$ cat src/rtl/sd_pkg.sv
// Shared definitions for the SD CMD-line response receiver and command transmitter.
package sd_pkg;

   localparam logic [6:0] CRC7_POLY     = 7'h09;  // x^7 + x^3 + 1
   localparam int         SD_FRAME_BITS = 48;
   localparam int         SD_CRC_FIRST  = 40;

   typedef enum logic [1:0] {
      IDLE,
      WAIT,
      SHIFT,
      DONE
   } rx_state_e;

   // One serial CRC7 step: feedback = msb ^ data bit, then shift and fold in the polynomial.
   function automatic logic [6:0] crc7_step(input logic [6:0] crc, input logic b);
      logic fb;
      fb = crc[6] ^ b;
      return {crc[5:0], 1'b0} ^ (fb ? CRC7_POLY : 7'h00);
   endfunction

endpackage

$ cat src/rtl/sd_crc7.sv
// Serial CRC7 accumulator with synchronous clear (priority) and advance enable.
module sd_crc7
   import sd_pkg::*;
(
   input  logic       clk,
   input  logic       rst,
   input  logic       clr,
   input  logic       en,
   input  logic       bit_in,
   output logic [6:0] crc
);

   logic [6:0] crc_q, crc_d;

   // Next CRC value: clear wins over advance, otherwise hold.
   always_comb begin
      crc_d = crc_q;
      if (clr)
         crc_d = 7'h00;
      else if (en)
         crc_d = crc7_step(crc_q, bit_in);
   end

   // CRC register.
   always_ff @(posedge clk) begin
      if (rst)
         crc_q <= 7'h00;
      else
         crc_q <= crc_d;
   end

   assign crc = crc_q;

endmodule

$ cat src/rtl/sd_resp_rx.sv
// SD CMD-line response receiver: waits for the start bit (with NCR timeout),
// deserialises a 48-bit frame, checks CRC7 and framing bits.
module sd_resp_rx
   import sd_pkg::*;
#(
   parameter  int TIMEOUT_BITS = 64,
   localparam int CNT_W        = $clog2(TIMEOUT_BITS + 1)
) (
   input  logic        clk,
   input  logic        rst,
   input  logic        sd_bit_en,
   input  logic        cmd_in,
   input  logic        arm,
   input  logic        crc_skip,
   output logic        busy,
   output logic        resp_valid,
   output logic [5:0]  resp_idx,
   output logic [31:0] resp_arg,
   output logic        crc_err,
   output logic        frame_err,
   output logic        timeout
);

   rx_state_e         state_q, state_d;
   logic [CNT_W-1:0]  wait_cnt_q, wait_cnt_d;
   logic [5:0]        bit_cnt_q, bit_cnt_d;
   logic              skip_q, skip_d;
   logic              tx_bad_q, tx_bad_d;
   logic [5:0]        idx_sh_q, idx_sh_d;
   logic [31:0]       arg_sh_q, arg_sh_d;
   logic [6:0]        rx_crc_q, rx_crc_d;
   logic [5:0]        resp_idx_q, resp_idx_d;
   logic [31:0]       resp_arg_q, resp_arg_d;
   logic              crc_err_q, crc_err_d;
   logic              frame_err_q, frame_err_d;
   logic              timeout_q, timeout_d;
   logic              crc_clr, crc_en;
   logic [6:0]        crc_calc;
   logic [CNT_W-1:0]  wait_inc;

   sd_crc7 u_crc (
      .clk    (clk),
      .rst    (rst),
      .clr    (crc_clr),
      .en     (crc_en),
      .bit_in (cmd_in),
      .crc    (crc_calc)
   );

   assign wait_inc = wait_cnt_q + CNT_W'(1);

   // Next-state logic: frame sequencing, field shifting and result capture.
   always_comb begin
      state_d     = state_q;
      wait_cnt_d  = wait_cnt_q;
      bit_cnt_d   = bit_cnt_q;
      skip_d      = skip_q;
      tx_bad_d    = tx_bad_q;
      idx_sh_d    = idx_sh_q;
      arg_sh_d    = arg_sh_q;
      rx_crc_d    = rx_crc_q;
      resp_idx_d  = resp_idx_q;
      resp_arg_d  = resp_arg_q;
      crc_err_d   = crc_err_q;
      frame_err_d = frame_err_q;
      timeout_d   = 1'b0;
      crc_clr     = 1'b0;
      crc_en      = 1'b0;
      case (state_q)
         IDLE: begin
            // A strobe coinciding with arm is deliberately not sampled.
            if (arm) begin
               state_d    = WAIT;
               skip_d     = crc_skip;
               wait_cnt_d = '0;
               bit_cnt_d  = '0;
               tx_bad_d   = 1'b0;
               crc_clr    = 1'b1;
            end
         end
         WAIT: begin
            if (sd_bit_en) begin
               // Start bit is tested before the limit so the last strobe can still start a frame.
               if (!cmd_in) begin
                  state_d   = SHIFT;
                  bit_cnt_d = 6'd1;
                  crc_en    = 1'b1;
               end else begin
                  wait_cnt_d = wait_inc;
                  if (wait_inc == CNT_W'(TIMEOUT_BITS)) begin
                     state_d   = IDLE;
                     timeout_d = 1'b1;
                  end
               end
            end
         end
         SHIFT: begin
            if (sd_bit_en) begin
               bit_cnt_d = bit_cnt_q + 6'd1;
               crc_en    = (bit_cnt_q < 6'(SD_CRC_FIRST));
               if (bit_cnt_q == 6'd1)
                  tx_bad_d = cmd_in;
               else if (bit_cnt_q < 6'd8)
                  idx_sh_d = {idx_sh_q[4:0], cmd_in};
               else if (bit_cnt_q < 6'(SD_CRC_FIRST))
                  arg_sh_d = {arg_sh_q[30:0], cmd_in};
               else if (bit_cnt_q < 6'(SD_FRAME_BITS - 1))
                  rx_crc_d = {rx_crc_q[5:0], cmd_in};
               else begin
                  // End bit: publish fields and flags together.
                  state_d     = DONE;
                  resp_idx_d  = idx_sh_q;
                  resp_arg_d  = arg_sh_q;
                  crc_err_d   = !skip_q && (crc_calc != rx_crc_q);
                  frame_err_d = tx_bad_q || !cmd_in;
               end
            end
         end
         DONE: state_d = IDLE;
         default: state_d = IDLE;
      endcase
   end

   // State and datapath registers.
   always_ff @(posedge clk) begin
      if (rst) begin
         state_q     <= IDLE;
         wait_cnt_q  <= '0;
         bit_cnt_q   <= '0;
         skip_q      <= 1'b0;
         tx_bad_q    <= 1'b0;
         idx_sh_q    <= '0;
         arg_sh_q    <= '0;
         rx_crc_q    <= '0;
         resp_idx_q  <= '0;
         resp_arg_q  <= '0;
         crc_err_q   <= 1'b0;
         frame_err_q <= 1'b0;
         timeout_q   <= 1'b0;
      end else begin
         state_q     <= state_d;
         wait_cnt_q  <= wait_cnt_d;
         bit_cnt_q   <= bit_cnt_d;
         skip_q      <= skip_d;
         tx_bad_q    <= tx_bad_d;
         idx_sh_q    <= idx_sh_d;
         arg_sh_q    <= arg_sh_d;
         rx_crc_q    <= rx_crc_d;
         resp_idx_q  <= resp_idx_d;
         resp_arg_q  <= resp_arg_d;
         crc_err_q   <= crc_err_d;
         frame_err_q <= frame_err_d;
         timeout_q   <= timeout_d;
      end
   end

   assign busy       = (state_q == WAIT) || (state_q == SHIFT);
   assign resp_valid = (state_q == DONE);
   assign resp_idx   = resp_idx_q;
   assign resp_arg   = resp_arg_q;
   assign crc_err    = resp_valid & crc_err_q;
   assign frame_err  = resp_valid & frame_err_q;
   assign timeout    = timeout_q;

endmodule

$ cat config.mk
export PLATFORM = ihp-sg13g2
export DESIGN_NAME = sd_resp_rx
export DESIGN_NICKNAME = d
export VERILOG_FILES = /design/src/rtl/sd_pkg.sv /design/src/rtl/sd_crc7.sv /design/src/rtl/sd_resp_rx.sv
export SDC_FILE = /design/constraint.sdc
export NUM_CORES = 1
export LEC_CHECK = 0
export ABC_CLOCK_PERIOD_IN_PS = 2300
export BUFFER_PORTS_ARGS = -buffer_cell sg13g2_buf_2
export CAP_MARGIN = 10
export CORE_MARGIN = 20
export CORE_UTILIZATION = 40
export CTS_CLUSTER_DIAMETER = 30
export CTS_CLUSTER_SIZE = 4
export DETAILED_ROUTE_END_ITERATION = 10
export MAX_ROUTING_LAYER = Metal4
export PLACE_DENSITY = 0.66
export SYNTH_ARGS = -nofsm -noshare
export SYNTH_HDL_FRONTEND = slang
export SYNTH_SLANG_ARGS = --single-unit
$ cat constraint.sdc
create_clock -name clk -period 2.3 [get_ports clk]
set_input_delay 0.23 -clock clk [delete_from_list [all_inputs] [get_ports clk]]
set_output_delay 0.23 -clock clk [all_outputs]
set_load 0.01 [all_outputs]
== After elaboration in Yosys (flattened, before gate mapping) ==
Cells that the tools add are included.
Widths: inputs -> output; s select.

* Input bits: 6
* Bits in registers: 110
* Logic and storage cells: 98
* Output and inout bits: 43

* Reduce and logical (&&, ||, !) cells: 20
* $lt $le $gt $ge: 3
* Equal/unequal tests: 17
* Multiplexer cells: 31
* Bitwise operators: 11
* Add/subtract/negate cells: 2

{| class="wikitable"
|+ Operator list
! cell !! number
|-
| $mux 6 || 4
|-
| $mux 7 || 3
|-
| $ne 2x2->1 const B || 10
|-
| $mux 2 || 9
|-
| $pmux 6 s3 || 1
|-
| $pmux 7 s2 || 1
|-
| $lt 6x6->1 const B || 2
|-
| $reduce_and 4->1 || 3
|-
| $reduce_and 6->1 || 2
|-
| $reduce_and 5->1 || 2
|-
| $mux 1 || 9
|-
| $pmux 2 s4 || 1
|-
| $reduce_and 8->1 || 1
|-
| $add 7x1->7 const B || 1
|-
| $eq 7x7->1 const B || 1
|-
| $ne 7x7->1 || 1
|-
| $not 1->1 || 7
|-
| $xor 7x7->7 || 1
|-
| $add 6x1->6 const B || 1
|-
| $eq 6x1->1 const B || 1
|-
| $lt 6x4->1 const B || 1
|-
| $eq 2x2->1 const B || 2
|-
| $mux 4 || 1
|-
| $pmux 1 s2 || 2
|-
| other kinds (13) || 17
|}

== Longest topological paths before layout ==
Gate-level depths: netlist of the first run.

* Depth in word-level cells: 7
* Mapped depth: 9

== Hierarchy ==
Synthesis of the first run repeated with hierarchy kept, for this count alone.

* Cell total of the unflattened synthesis: 582
* Area, all modules: 9944.7 µm²

{| class="wikitable"
|+ Modules (own cells, without submodules)
! module !! area an instance (µm²) !! cells each !! times used
|-
| sd_resp_rx || 9329.6 || 545 || 1
|-
| sd_crc7 || 615.1 || 37 || 1
|}

== Worst setup path after synthesis of the first run ==
No wires, ideal clock.

* Path type: flip-flop to flip-flop
* Start point: register bit_cnt_q[0]
* End point: register state_q[0]
* Setup time: 138 ps
* Required time: 2162 ps
* Data arrival time: 922 ps
* Cell stages (with the launch flop): 9
* Slack: 1240 ps
* Path through: dfrbpq_1 buf_8 and4_1 buf_8 or2_1 buf_8 buf_16 nand4_1 a221oi_1

* Longest elaborated chain between the ends: 3

{| class="wikitable"
|+ RTL lines
! element !! line !! source
|-
| start, declared || sd_resp_rx.sv:26 || <nowiki>logic [5:0] bit_cnt_q, bit_cnt_d;</nowiki>
|-
| start signal, assigned || sd_resp_rx.sv:143 || <nowiki>bit_cnt_q <= bit_cnt_d;</nowiki>
|-
| $lt 6x6->1, or another cell as far along || sd_resp_rx.sv:107 || <nowiki>else if (bit_cnt_q < 6'(SD_FRAME_BITS - 1))</nowiki>
|-
| $ne 2x2->1 (no line) || -- ||
|-
| $reduce_and 8->1 (no line) (*) || -- ||
|-
| end signal, assigned || sd_resp_rx.sv:141 || <nowiki>state_q <= state_d;</nowiki>
|-
| end, declared || sd_resp_rx.sv:24 || <nowiki>rx_state_e state_q, state_d;</nowiki>
|}

Every way passes the cells marked *; elsewhere a longest branch is shown, timed or not.
A chain may end at the register's enable or synchronous reset.

== Final worst setup path of the first run ==
* Start point: register state_q[1]
* End point: register resp_arg_q[30], in the netlist resp_arg[30]

* Longest elaborated chain between the ends: 2

{| class="wikitable"
|+ RTL lines
! element !! line !! source
|-
| $eq 2x2->1 || sd_resp_rx.sv:69 || <nowiki>case (state_q)</nowiki>
|-
| $reduce_and 6->1 (no line) || -- ||
|-
| end signal, assigned || sd_resp_rx.sv:150 || <nowiki>resp_arg_q <= resp_arg_d;</nowiki>
|-
| end, declared || sd_resp_rx.sv:33 || <nowiki>logic [31:0] resp_arg_q, resp_arg_d;</nowiki>
|}

Every way passes these cells.

==> metrics.txt, run 1 <==
Hold-fix buffers, CTS=0; Clock Path Buffers=2; worst vdd ir=0.007124 V; Max Cap Viol=0; YS warnings=1; largest net degree at the start of global routing=17; routability cong.=0.5853; initial antenna violation count=0; via count=4420; Root Buffer=buf_8; pins over their slew limit=0; Setup crit end kind=flip-flop; antenna diode count=0; clk sinks=110; first-pass GRT wire length=27.54 mm; final critical-path required period=1.615 ns; share of the synthesized area in the top cell type=53.35%; failing checks=max-fanout violations; die area=39570 um^2; Metal4 Wirelength=233 um; Via density=5.793; TritonCTS buffer count=17; CP most frequent cell=buf_1; largest area contributor in the netlist=dfrbpq_1; crit path launch type=flip-flop; leakage dissipation=857.8 nW; required time worst endpoint=2.47 ns; Initial Util=41.15%; fin nets=769; Hold Vio Cnt, Final=0; Buf/Inv on CP=3; TritonCTS clock tree=done; slew of the pin with the lowest slew margin=0.4769 ns; RSZ-0062 raised after global routing=no; hpwl dp=13.58 mm; Total Wirelength=17.39 mm; slowest CP cell=and3_2; CTS clock-pin slew for the worst setup and hold paths=0.03 ns; post-synthesis sequential area ratio=53.35%; Area Growth Syn to Fin=15.52%; Remaining DRCs=0; total global-route track usage=8.193%; largest stage delay on the critical path=0.25 ns; WS Path Type=reg -> reg; fin crit share=70.22%; IO Pins=49; routed wl Metal3=7.121 mm; most frequent cells in the layout=dfrbpq_1 (110), tiehi (110), a21oi_1 (102); count of buffers from port buffering=48; row cnt=41; # Post-CTS Setup Buffers=0; final setup fails=0; highest routed metal layer=Metal4; crit-path cells=buf_1 > nor2b_2 > and3_2 > buf_1 > buf_1 > nand3_1 > a21oi_1; syn avg cell area=17.21 um^2; Clk Latency, worst-skew pair=0.30 ns; Netlist cell types=34; Cell Pwr Density=367.7 nW/um^2; layout cell share with drive strength beyond 1=9.174%; setup TNS=0 ns; post-cts resize count=0; cells after synthesis=587; Core ar.=24550 um^2; Die W=198.9 um; drt pass-1 iters=4; CTS H-tree depth=4; routed len/inst=22.79 um; final design utilization=47.53%; Rel. slew slack=80.98%; vias in the first global route=4430; data arrival time of the worst path=1.78 ns; synthesized flop and latch total=110; Metal2 wire length=10.04 mm; Syn Std Cell Area=10100 um^2; Die Span Y=198.9 um; largest cells by area after synthesis=dfrbpq_1 (53%), a21oi_1 (9.2%), o21ai_1 (6.8%); grt total ovfl=0; Max Freq=0.6192 GHz; CP max FO=8; clk_skew=0.005728 ns; HP Class=in -> reg; ANT nets after route=0; status=complete, but fails checks; drt initial violations=222; CP top delay family=simple AND/OR/NAND/NOR gates; max-fanout violation count=1; tap cell count=0
registers in the layout, indices dropped and copies added (netlist names):
| signal | count |
|---|---|
| crc_err_q | 1 |
| resp_idx | 6 |
| u_crc.crc | 7 |
| skip_q | 1 |
| idx_sh_q | 6 |
| rx_crc_q | 7 |
| bit_cnt_q | 6 |
| frame_err_q | 1 |
| arg_sh_q | 32 |
| wait_cnt_q | 7 |
| tx_bad_q | 1 |
| state_q | 2 |
| resp_arg | 32 |
| timeout | 1 |
cell type report:
cell class | count | area [um^2]
clock buffers | 17 | 749.3
clock inverters | 2 | 10.89
fillers | 1450 | 12880
inverters | 7 | 38.10
multi-input cells | 406 | 3790
flip-flops and latches | 110 | 5389
tie cells | 110 | 798.3
repair buffers | 111 | 892.7
stage by stage:
| step | power [mW] | std cells | hold slack [ns] | cell area (um^2) | setup slack [ns] |
|---|---|---|---|---|---|
| 2_1_floorplan | 2.720 | 696 | 0.2614 | 10890 | 1.240 |
| 3_3_place_gp | 2.736 | 744 | 0.2781 | 10910 | 0.7516 |
| 3_5_place_dp | 2.738 | 744 | 0.2795 | 10910 | 0.7220 |
| 4_1_cts | 4.317 | 763 | 0.08092 | 11670 | 0.7028 |
| 5_1_grt | 4.394 | 763 | 0.07668 | 11670 | 0.5502 |
| 6_report | 4.290 | 763 | 0.09828 | 11670 | 0.6850 |
cell usage after synthesis, drive strengths merged:
library cell and number:
xor2 3, nor2 7, dfrbpq 110, or4 1, and2 10, o21ai 76, and3 6, inv 7
xnor2 6, nand2 72, nand3 60, nor4 3, nand3b 3, or2 2, nor3 6, mux2 5
tiehi 1, and4 6, or3 5, nand4 13, buf 63, a221oi 2, a21oi 103, a21o 3
nor2b 11, nand2b 3
worst paths after layout:
| kind | startpoint | endpoint | slack (ns) | depth (start not counted) |
|---|---|---|---|---|
| setup / recovery | state_q[1] | resp_arg[30] | 0.69 | 7 |
| hold / removal | rst | skip_q | 0.1 | 2 |
| setup reg to reg | state_q[1] | resp_arg[30] | 0.69 | 7 |
| hold reg to reg | wait_cnt_q[6] | timeout | 0.29 | 1 |
power by group:
group          switching, mW  internal, mW
clock network          0.527          1.04
registers            0.00561          2.60
logic                 0.0833        0.0311
routing by layer:
layer,track usage [%],up-vias
Metal1,-,2381
Metal2,15.67,1983
Metal3,8.749,56
Metal4,0,0
Metal5,-,-
kinds of logic after synthesis:
group | after synthesis | synth area share (%)
AND/OR/NAND/NOR | 208 | 18.54
AO/OA/AOI/OAI | 184 | 16.80
flip-flops | 110 | 53.35
buffers and inverters | 70 | 9.053
XOR/XNOR | 9 | 1.293
multiplexers | 5 | 0.8981
other | 1 | 0.07185
No activity file was read; power rests on OpenSTA's default activity.
==> inputs of run 2 (changes only) <==
--- a/config.mk
+++ b/config.mk
@@ -5,7 +5,8 @@
 export SDC_FILE = /design/constraint.sdc
 export NUM_CORES = 1
 export LEC_CHECK = 0
-export ABC_CLOCK_PERIOD_IN_PS = 2300
+export ABC_AREA = 1
+export ABC_CLOCK_PERIOD_IN_PS = 1700
 export BUFFER_PORTS_ARGS = -buffer_cell sg13g2_buf_2
 export CAP_MARGIN = 10
 export CORE_MARGIN = 20
@@ -14,7 +15,7 @@
 export CTS_CLUSTER_SIZE = 4
 export DETAILED_ROUTE_END_ITERATION = 10
 export MAX_ROUTING_LAYER = Metal4
-export PLACE_DENSITY = 0.66
+export PLACE_DENSITY = 0.67
 export SYNTH_ARGS = -nofsm -noshare
 export SYNTH_HDL_FRONTEND = slang
 export SYNTH_SLANG_ARGS = --single-unit
==> constraint.sdc (replaced) <==
create_clock -name clk -period 1.7 [get_ports clk]
set_input_delay 0.17 -clock clk [delete_from_list [all_inputs] [get_ports clk]]
set_output_delay 0.17 -clock clk [all_outputs]
set_load 0.01 [all_outputs]
==> run 2 against run 1 <==
  * Design area decreased by 6.2%
  * Critical endpoint is now arg_sh_q[11]
  * Sequential share of layout area increased by 3.1 points
  * Global-route usage decreased by 0.58 points
  * The run still ends with max-fanout violations unresolved
  * First-iteration DRC count decreased by 46%
  * Clock power increased by 35%
  * Via count decreased by 15%
  * Total power increased by 54%
  * Sequential power increased by 47%
  * Highest routed layer unchanged
  * Synthesized cell count decreased by 11%
  * Largest power group unchanged
  * Maximum frequency increased by 16%
  * Die area decreased by 9.4%
==> metrics.txt, run 2 <==
ANT nets after route=0 (unchanged); Finished Layout Cells=716 (-6.2%); initial antenna violation count=0 (unchanged); WHS Path Cells=2 (unchanged); final setup fails=0 (unchanged); largest area contributor in the netlist=dfrbpq_1; final critical-path required period=1.391 ns (-0.2236 ns); clk sinks=110 (unchanged); TritonCTS clock tree=done; largest net degree at the start of global routing=17 (unchanged); tap cell count=0 (unchanged); Root Buffer=buf_8; Max Cap Viol=0 (unchanged); most frequent cells in the layout=dfrbpq_1 (110), tiehi (110), a21oi_1 (106); post-synthesis sequential area ratio=60.38% (+7.0 points); vias in the first global route=3847 (-13%); routed len/inst=19.94 um (-13%); Total Wirelength=14.28 mm (-18%); fin crit share=81.85% (+12 points); Clock Path Buffers=2 (unchanged); via count=3777 (-15%); Register-to-Register Path Depth=8 (+1); Rel. slew slack=86.77% (+5.8 points); status=complete, but fails checks; grt total ovfl=0 (unchanged); top_reg_cell synth=dfrbpq_1; R2R setup slack=0.31 ns (-0.38 ns); Clk Latency, worst-skew pair=0.30 ns (about the same); post-cts resize count=0 (unchanged); Hold Crit Endpoint=tx_bad_q; CTS clock-pin slew for the worst setup and hold paths=0.03 ns (about the same); layout cell share with drive strength beyond 1=11.03% (+1.9 points); Via density=5.275 (-8.9%); top post-synthesis cells by count=dfrbpq_1 (110), a21oi_1 (106), o21ai_1 (102), inv_1 (64), nand2_1 (36); routability cong.=0.6194 (+5.8%); required time worst endpoint=1.87 ns (-0.60 ns); fin nets=722 (-6.1%); pins over their slew limit=0 (unchanged); max-fanout violation count=1 (unchanged); RSZ-0062 raised after global routing=no; hpwl dp=11.23 mm (-17%); share of the synthesized area in the top cell type=60.38% (+7.0 points); cells after synthesis=520 (-11%); row cnt=38 (-7.3%); largest cells by area after synthesis=dfrbpq_1 (60%), a21oi_1 (11%), o21ai_1 (10%); Die Span Y=189.4 um (-4.8%); Die W=189.4 um (-4.8%); YS warnings=1 (unchanged); Hold Vio Cnt, Final=0 (unchanged); Netlist cell types=27 (-21%); total global-route track usage=7.610% (-0.58 points); count of buffers from port buffering=48 (unchanged); most frequent cell after synthesis=dfrbpq_1; Hold-fix buffers, CTS=0 (unchanged); placed insts=697 (-6.3%); # Post-CTS Setup Buffers=0 (unchanged); setup TNS=0 ns (unchanged); Initial Util=41.76% (+0.61 points); Syn Std Cell Area=8925 um^2 (-12%); Hold Startpoint=rst; Cell Pwr Density=602.4 nW/um^2 (+64%); CP max FO=8 (unchanged); Area Growth Syn to Fin=22.59%; Core ar.=21370 um^2 (-13%); crit path launch type=flip-flop; first-pass GRT wire length=23.02 mm (-16%); antenna diode count=0 (unchanged); clk_skew=0.01055 ns (+0.004824 ns); Remaining DRCs=0 (unchanged); leakage dissipation=708.8 nW (-17%); data arrival time of the worst path=1.56 ns (-0.22 ns); CTS H-tree depth=4 (unchanged); worst vdd ir=0.007406 V (+4.0%); Setup crit end kind=flip-flop; slew of the pin with the lowest slew margin=0.3318 ns (-0.1452 ns); syn avg cell area=17.16 um^2 (-0.26%); Pwr Total=6.591 mW (+54%); Max Freq=0.7187 GHz (+16%); drt initial violations=120 (-46%); final design utilization=51.19% (+3.7 points); WS Path Type=reg -> reg; TritonCTS buffer count=17 (unchanged); synthesized flop and latch total=110 (unchanged); failing checks=max-fanout violations; Worst R2R Start=state_q[1]; drt pass-1 iters=4 (unchanged); HP Class=in -> reg; r2r endpoint=arg_sh_q[11]; IO Pins=49 (unchanged); die area=35860 um^2 (-9.4%)
## run 2: cell count changes after synthesis, moves of 6 or more
cell / before / now
and4_1: 6 / 0
and2_1: 10 / 0
buf_1: 19 / 10
nor2_1: 6 / 17
nand4_1: 13 / 1
nand3_1: 60 / 8
buf_8: 16 / 4
inv_1: 7 / 64
o21ai_1: 76 / 102
buf_4: 13 / 5
nand2_1: 72 / 36
## run 2: per-layer routing
layer / share of wire (%) / routed length, um / track usage, %
Metal2: 54 / 7670 / 13.36
Metal3: 45 / 6405 / 9.047
Metal5: 0 / 0 / -
Metal4: 1.4 / 201 / 0
## run 2: kinds of logic after synthesis
kind of cell / count (synthesis) / share of synthesized area [%]
XOR/XNOR: 8 / 1.301
AND/OR/NAND/NOR: 97 / 9.189
flip-flops: 110 / 60.38
other: 1 / 0.08132
AO/OA/AOI/OAI: 208 / 21.14
buffers and inverters: 96 / 7.908
## run 2: how the worst max path moves through the flow
stage                  from           end  slack [ns]  depth (start not counted)
6_report         state_q[1]  arg_sh_q[11]        0.31                          8
5_1_grt          state_q[1]  arg_sh_q[29]        0.15                          8
4_1_cts          state_q[1]  arg_sh_q[29]        0.29                          8
3_5_place_dp   bit_cnt_q[1]  resp_arg[16]        0.33                         10
3_3_place_gp     state_q[1]  arg_sh_q[28]        0.39                          8
2_1_floorplan    state_q[1]  arg_sh_q[10]        0.64                          8
## run 2: per-stage QoR
step / instance area, um^2 / setup WS (ns) / hold slack, ns
2_1_floorplan: 9716 / 0.6365 / 0.2287
3_3_place_gp: 10180 / 0.3867 / 0.2707
3_5_place_dp: 10180 / 0.3275 / 0.2777
4_1_cts: 10940 / 0.2887 / 0.02035
5_1_grt: 10940 / 0.1476 / 0.02043
6_report: 10940 / 0.3086 / 0.05178
## run 2: critical path: stages, from the launching register on
cell and delay [ns]:
dfrbpq_1 0.28, nand2_2 0.13, nor2_2 0.12, nand2_1 0.09, or2_1 0.15, buf_1 0.13
buf_1 0.15, o21ai_1 0.14, a21oi_1 0.07
## run 2: area by class of cell
| type | count | area, um^2 |
|---|---|---|
| fillers | 1203 | 10430 |
| multi-input cells | 313 | 2823 |
| flip-flops and latches | 110 | 5389 |
| tie cells | 110 | 798.3 |
| clock inverters | 2 | 10.89 |
| inverters | 68 | 384.7 |
| repair buffers | 96 | 785.6 |
| clock buffers | 17 | 749.3 |
## run 2: where the power goes
group          internal [mW]  switching [mW]  total, mW
sequential              3.73          0.0867       3.81
clock                   1.41           0.709       2.12
combinational          0.221           0.436      0.657
==> inputs of run 3 (changes only) <==
--- a/config.mk
+++ b/config.mk
@@ -6,7 +6,7 @@
 export NUM_CORES = 1
 export LEC_CHECK = 0
 export ABC_AREA = 1
-export ABC_CLOCK_PERIOD_IN_PS = 1700
+export ABC_CLOCK_PERIOD_IN_PS = 1300
 export BUFFER_PORTS_ARGS = -buffer_cell sg13g2_buf_2
 export CAP_MARGIN = 10
 export CORE_MARGIN = 20
==> constraint.sdc (replaced) <==
create_clock -name clk -period 1.3 [get_ports clk]
set_input_delay 0.13 -clock clk [delete_from_list [all_inputs] [get_ports clk]]
set_output_delay 0.13 -clock clk [all_outputs]
set_load 0.01 [all_outputs]
==> run 3 against run 2 <==
  * The flow still finishes with violations (max-fanout violations)
  * Via count is 0.32% higher
  * Global-route usage is 0.17 points higher
  * Sequential share of layout area down 0.94 points
  * Design area grew 2.0%
  * Routed wire length increased by 1.3%
  * Critical path depth rose by 3
  * Die area stayed put
  * Largest power group unchanged
  * Highest routed layer unchanged
==> metrics.txt, run 3 (same netlist as run 2, synthesis figures left out) <==
clk sinks=110 (unchanged); largest net degree at the start of global routing=17 (unchanged); count of buffers from port buffering=48 (unchanged); Finished Layout Cells=728 (+1.7%); RSZ-0062 raised after global routing=no; Design Area, Final=11160 um^2 (+2.0%); Remaining DRCs=0 (unchanged); Hold Vio Cnt, Final=0 (unchanged); IO Pins=49 (unchanged); drt initial violations=154 (+28%); # fillers=1198 (-0.42%); Initial Util=41.76% (unchanged); Clock Path Buffers=2 (unchanged); TritonCTS clock tree=done; required time worst endpoint=1.48 ns (-0.39 ns); data arrival time of the worst path=1.35 ns (-0.21 ns); routed len/inst=19.87 um (-0.35%); drt pass-1 iters=4 (unchanged); ANT nets after route=0 (unchanged); Rel. slew slack=91.36% (+4.6 points); Placed Area=10340 um^2 (+1.6%); clk_skew=0.003972 ns (-0.006581 ns); Core ar.=21370 um^2 (unchanged); row cnt=38 (unchanged); fin nets=734 (+1.7%); Final Hold Slack=0.05755 ns (+0.005770 ns); Area Growth Syn to Fin=25.09%; Max Freq=0.8564 GHz; Via density=5.205 (-1.3%); fin crit share=89.82%; commonest non-fill, non-tap cell in the layout=tiehi; leakage dissipation=700.1 nW (-1.2%); final design utilization=52.23% (+1.0 points); first-pass GRT wire length=23.51 mm (+2.1%); CTS H-tree depth=4 (unchanged); Max Cap Viol=0 (unchanged); placed insts=705 (+1.1%); pins over their slew limit=0 (unchanged); vias in the first global route=3904 (+1.5%); slew of the pin with the lowest slew margin=0.2165 ns (-0.1152 ns); Setup crit end kind=flip-flop; max-fanout violation count=1 (unchanged); via count=3789 (+0.32%); WS Path Type=in -> reg; Cell Pwr Density=776.7 nW/um^2 (+29%); worst vdd ir=0.01038 V (+40%); Total Wirelength=14.47 mm (+1.3%); Root Buffer=buf_8; grt total ovfl=0 (unchanged); initial antenna violation count=0 (unchanged); Die Span Y=189.4 um (unchanged); setup TNS=0 ns (unchanged); die area=35860 um^2 (unchanged); status=complete, but fails checks; final setup fails=0 (unchanged); crit path launch type=input pin; most frequent cells in the layout=tiehi (110), dfrbpq_1 (107), a21oi_1 (106); final critical-path required period=1.168 ns; tap cell count=0 (unchanged); total global-route track usage=7.783% (+0.17 points); CP max FO=6 (-2); HP Class=in -> reg; layout cell share with drive strength beyond 1=13.74% (+2.7 points); TritonCTS buffer count=17 (unchanged); Die W=189.4 um (unchanged); antenna diode count=0 (unchanged); CTS clock-pin slew for the worst setup and hold paths=0.03 ns (about the same); routability cong.=0.6175 (-0.31%); failing checks=max-fanout violations; hpwl dp=11.57 mm (+3.0%); Clk Latency, worst-skew pair=0.30 ns (about the same)
[run 3: changes by cell type in the layout (fill, tap and decap cells not counted), moves of 2 or more]
| cell | change |
|---|---|
| buf_4 | +3 |
| dfrbpq_2 | +3 |
| dlygate4sd3_1 | +2 |
| dfrbpq_1 | -3 |
| buf_8 | +4 |
| buf_2 | +9 |
| buf_1 | -6 |
[run 3: what timing repair did]
item                                    in CTS  in global routing
setup buffers                                0                  2
endpoints found under the setup margin       0                 67
gates resized for setup                      0                  7
hold buffers                                 0                  2
hold endpoints to repair                     0                  2
[run 3: cell type report]
class                      instances  area [um^2]  share of cell area, %
tie                              110        798.3                  7.151
timing repair buffer             108        994.3                  8.906
inverter                          68        388.3                  3.478
multi-input combinational        313         2829                  25.34
clock inverter                     2        10.89                0.09751
clock buffer                      17        749.3                  6.712
sequential                       110         5394                  48.32
[run 3: worst max-delay path: stages]
cell	delay, ns
dlygate4sd3_1	0.35
buf_2	0.08
inv_1	0.05
buf_1	0.11
nand2_1	0.07
nand2_1	0.06
nor3_2	0.18
nand2_1	0.12
nor2b_1	0.10
nor2_1	0.05
nor2b_1	0.05
[run 3: path summary, 6_finish.rpt]
kind / startpoint / to / slack [ns] / depth (start not counted)
worst max-delay path: sd_bit_en / wait_cnt_q[4] / 0.13 / 11
worst min-delay path: crc_skip / skip_q / 0.06 / 3
worst max register to register: bit_cnt_q[3] / resp_arg[14] / 0.14 / 10
worst min register to register: idx_sh_q[5] / resp_idx[5] / 0.29 / 2
[run 3: report_power, final]
| group | switching [mW] | internal, mW |
|---|---|---|
| Clock | 0.909 | 1.85 |
| Combinational | 0.594 | 0.336 |
| Sequential | 0.106 | 4.88 |
| Total | 1.61 | 7.06 |
[run 3: through the flow]
| step | worst slack [ns] | total power, mW |
|---|---|---|
| 6_report | 0.1323 | 8.671 |
| 5_1_grt | 0.02684 | 8.975 |
| 4_1_cts | 0.001916 | 8.696 |
| 3_5_place_dp | 0.02870 | 5.914 |
| 3_3_place_gp | 0.09626 | 5.886 |
| 2_1_floorplan | 0.2365 | 5.659 |
[run 3: metal layers]
layer   vias to the layer above  global-route usage, %  share of wire, %  wire length (um)
Metal5                        -                      -                 0                 0
Metal4                        0                      0              0.62                90
Metal3                       24                  8.865                43              6210
Metal2                     1633                  14.17                56              8165
Metal1                     2132                      -                 -                 -
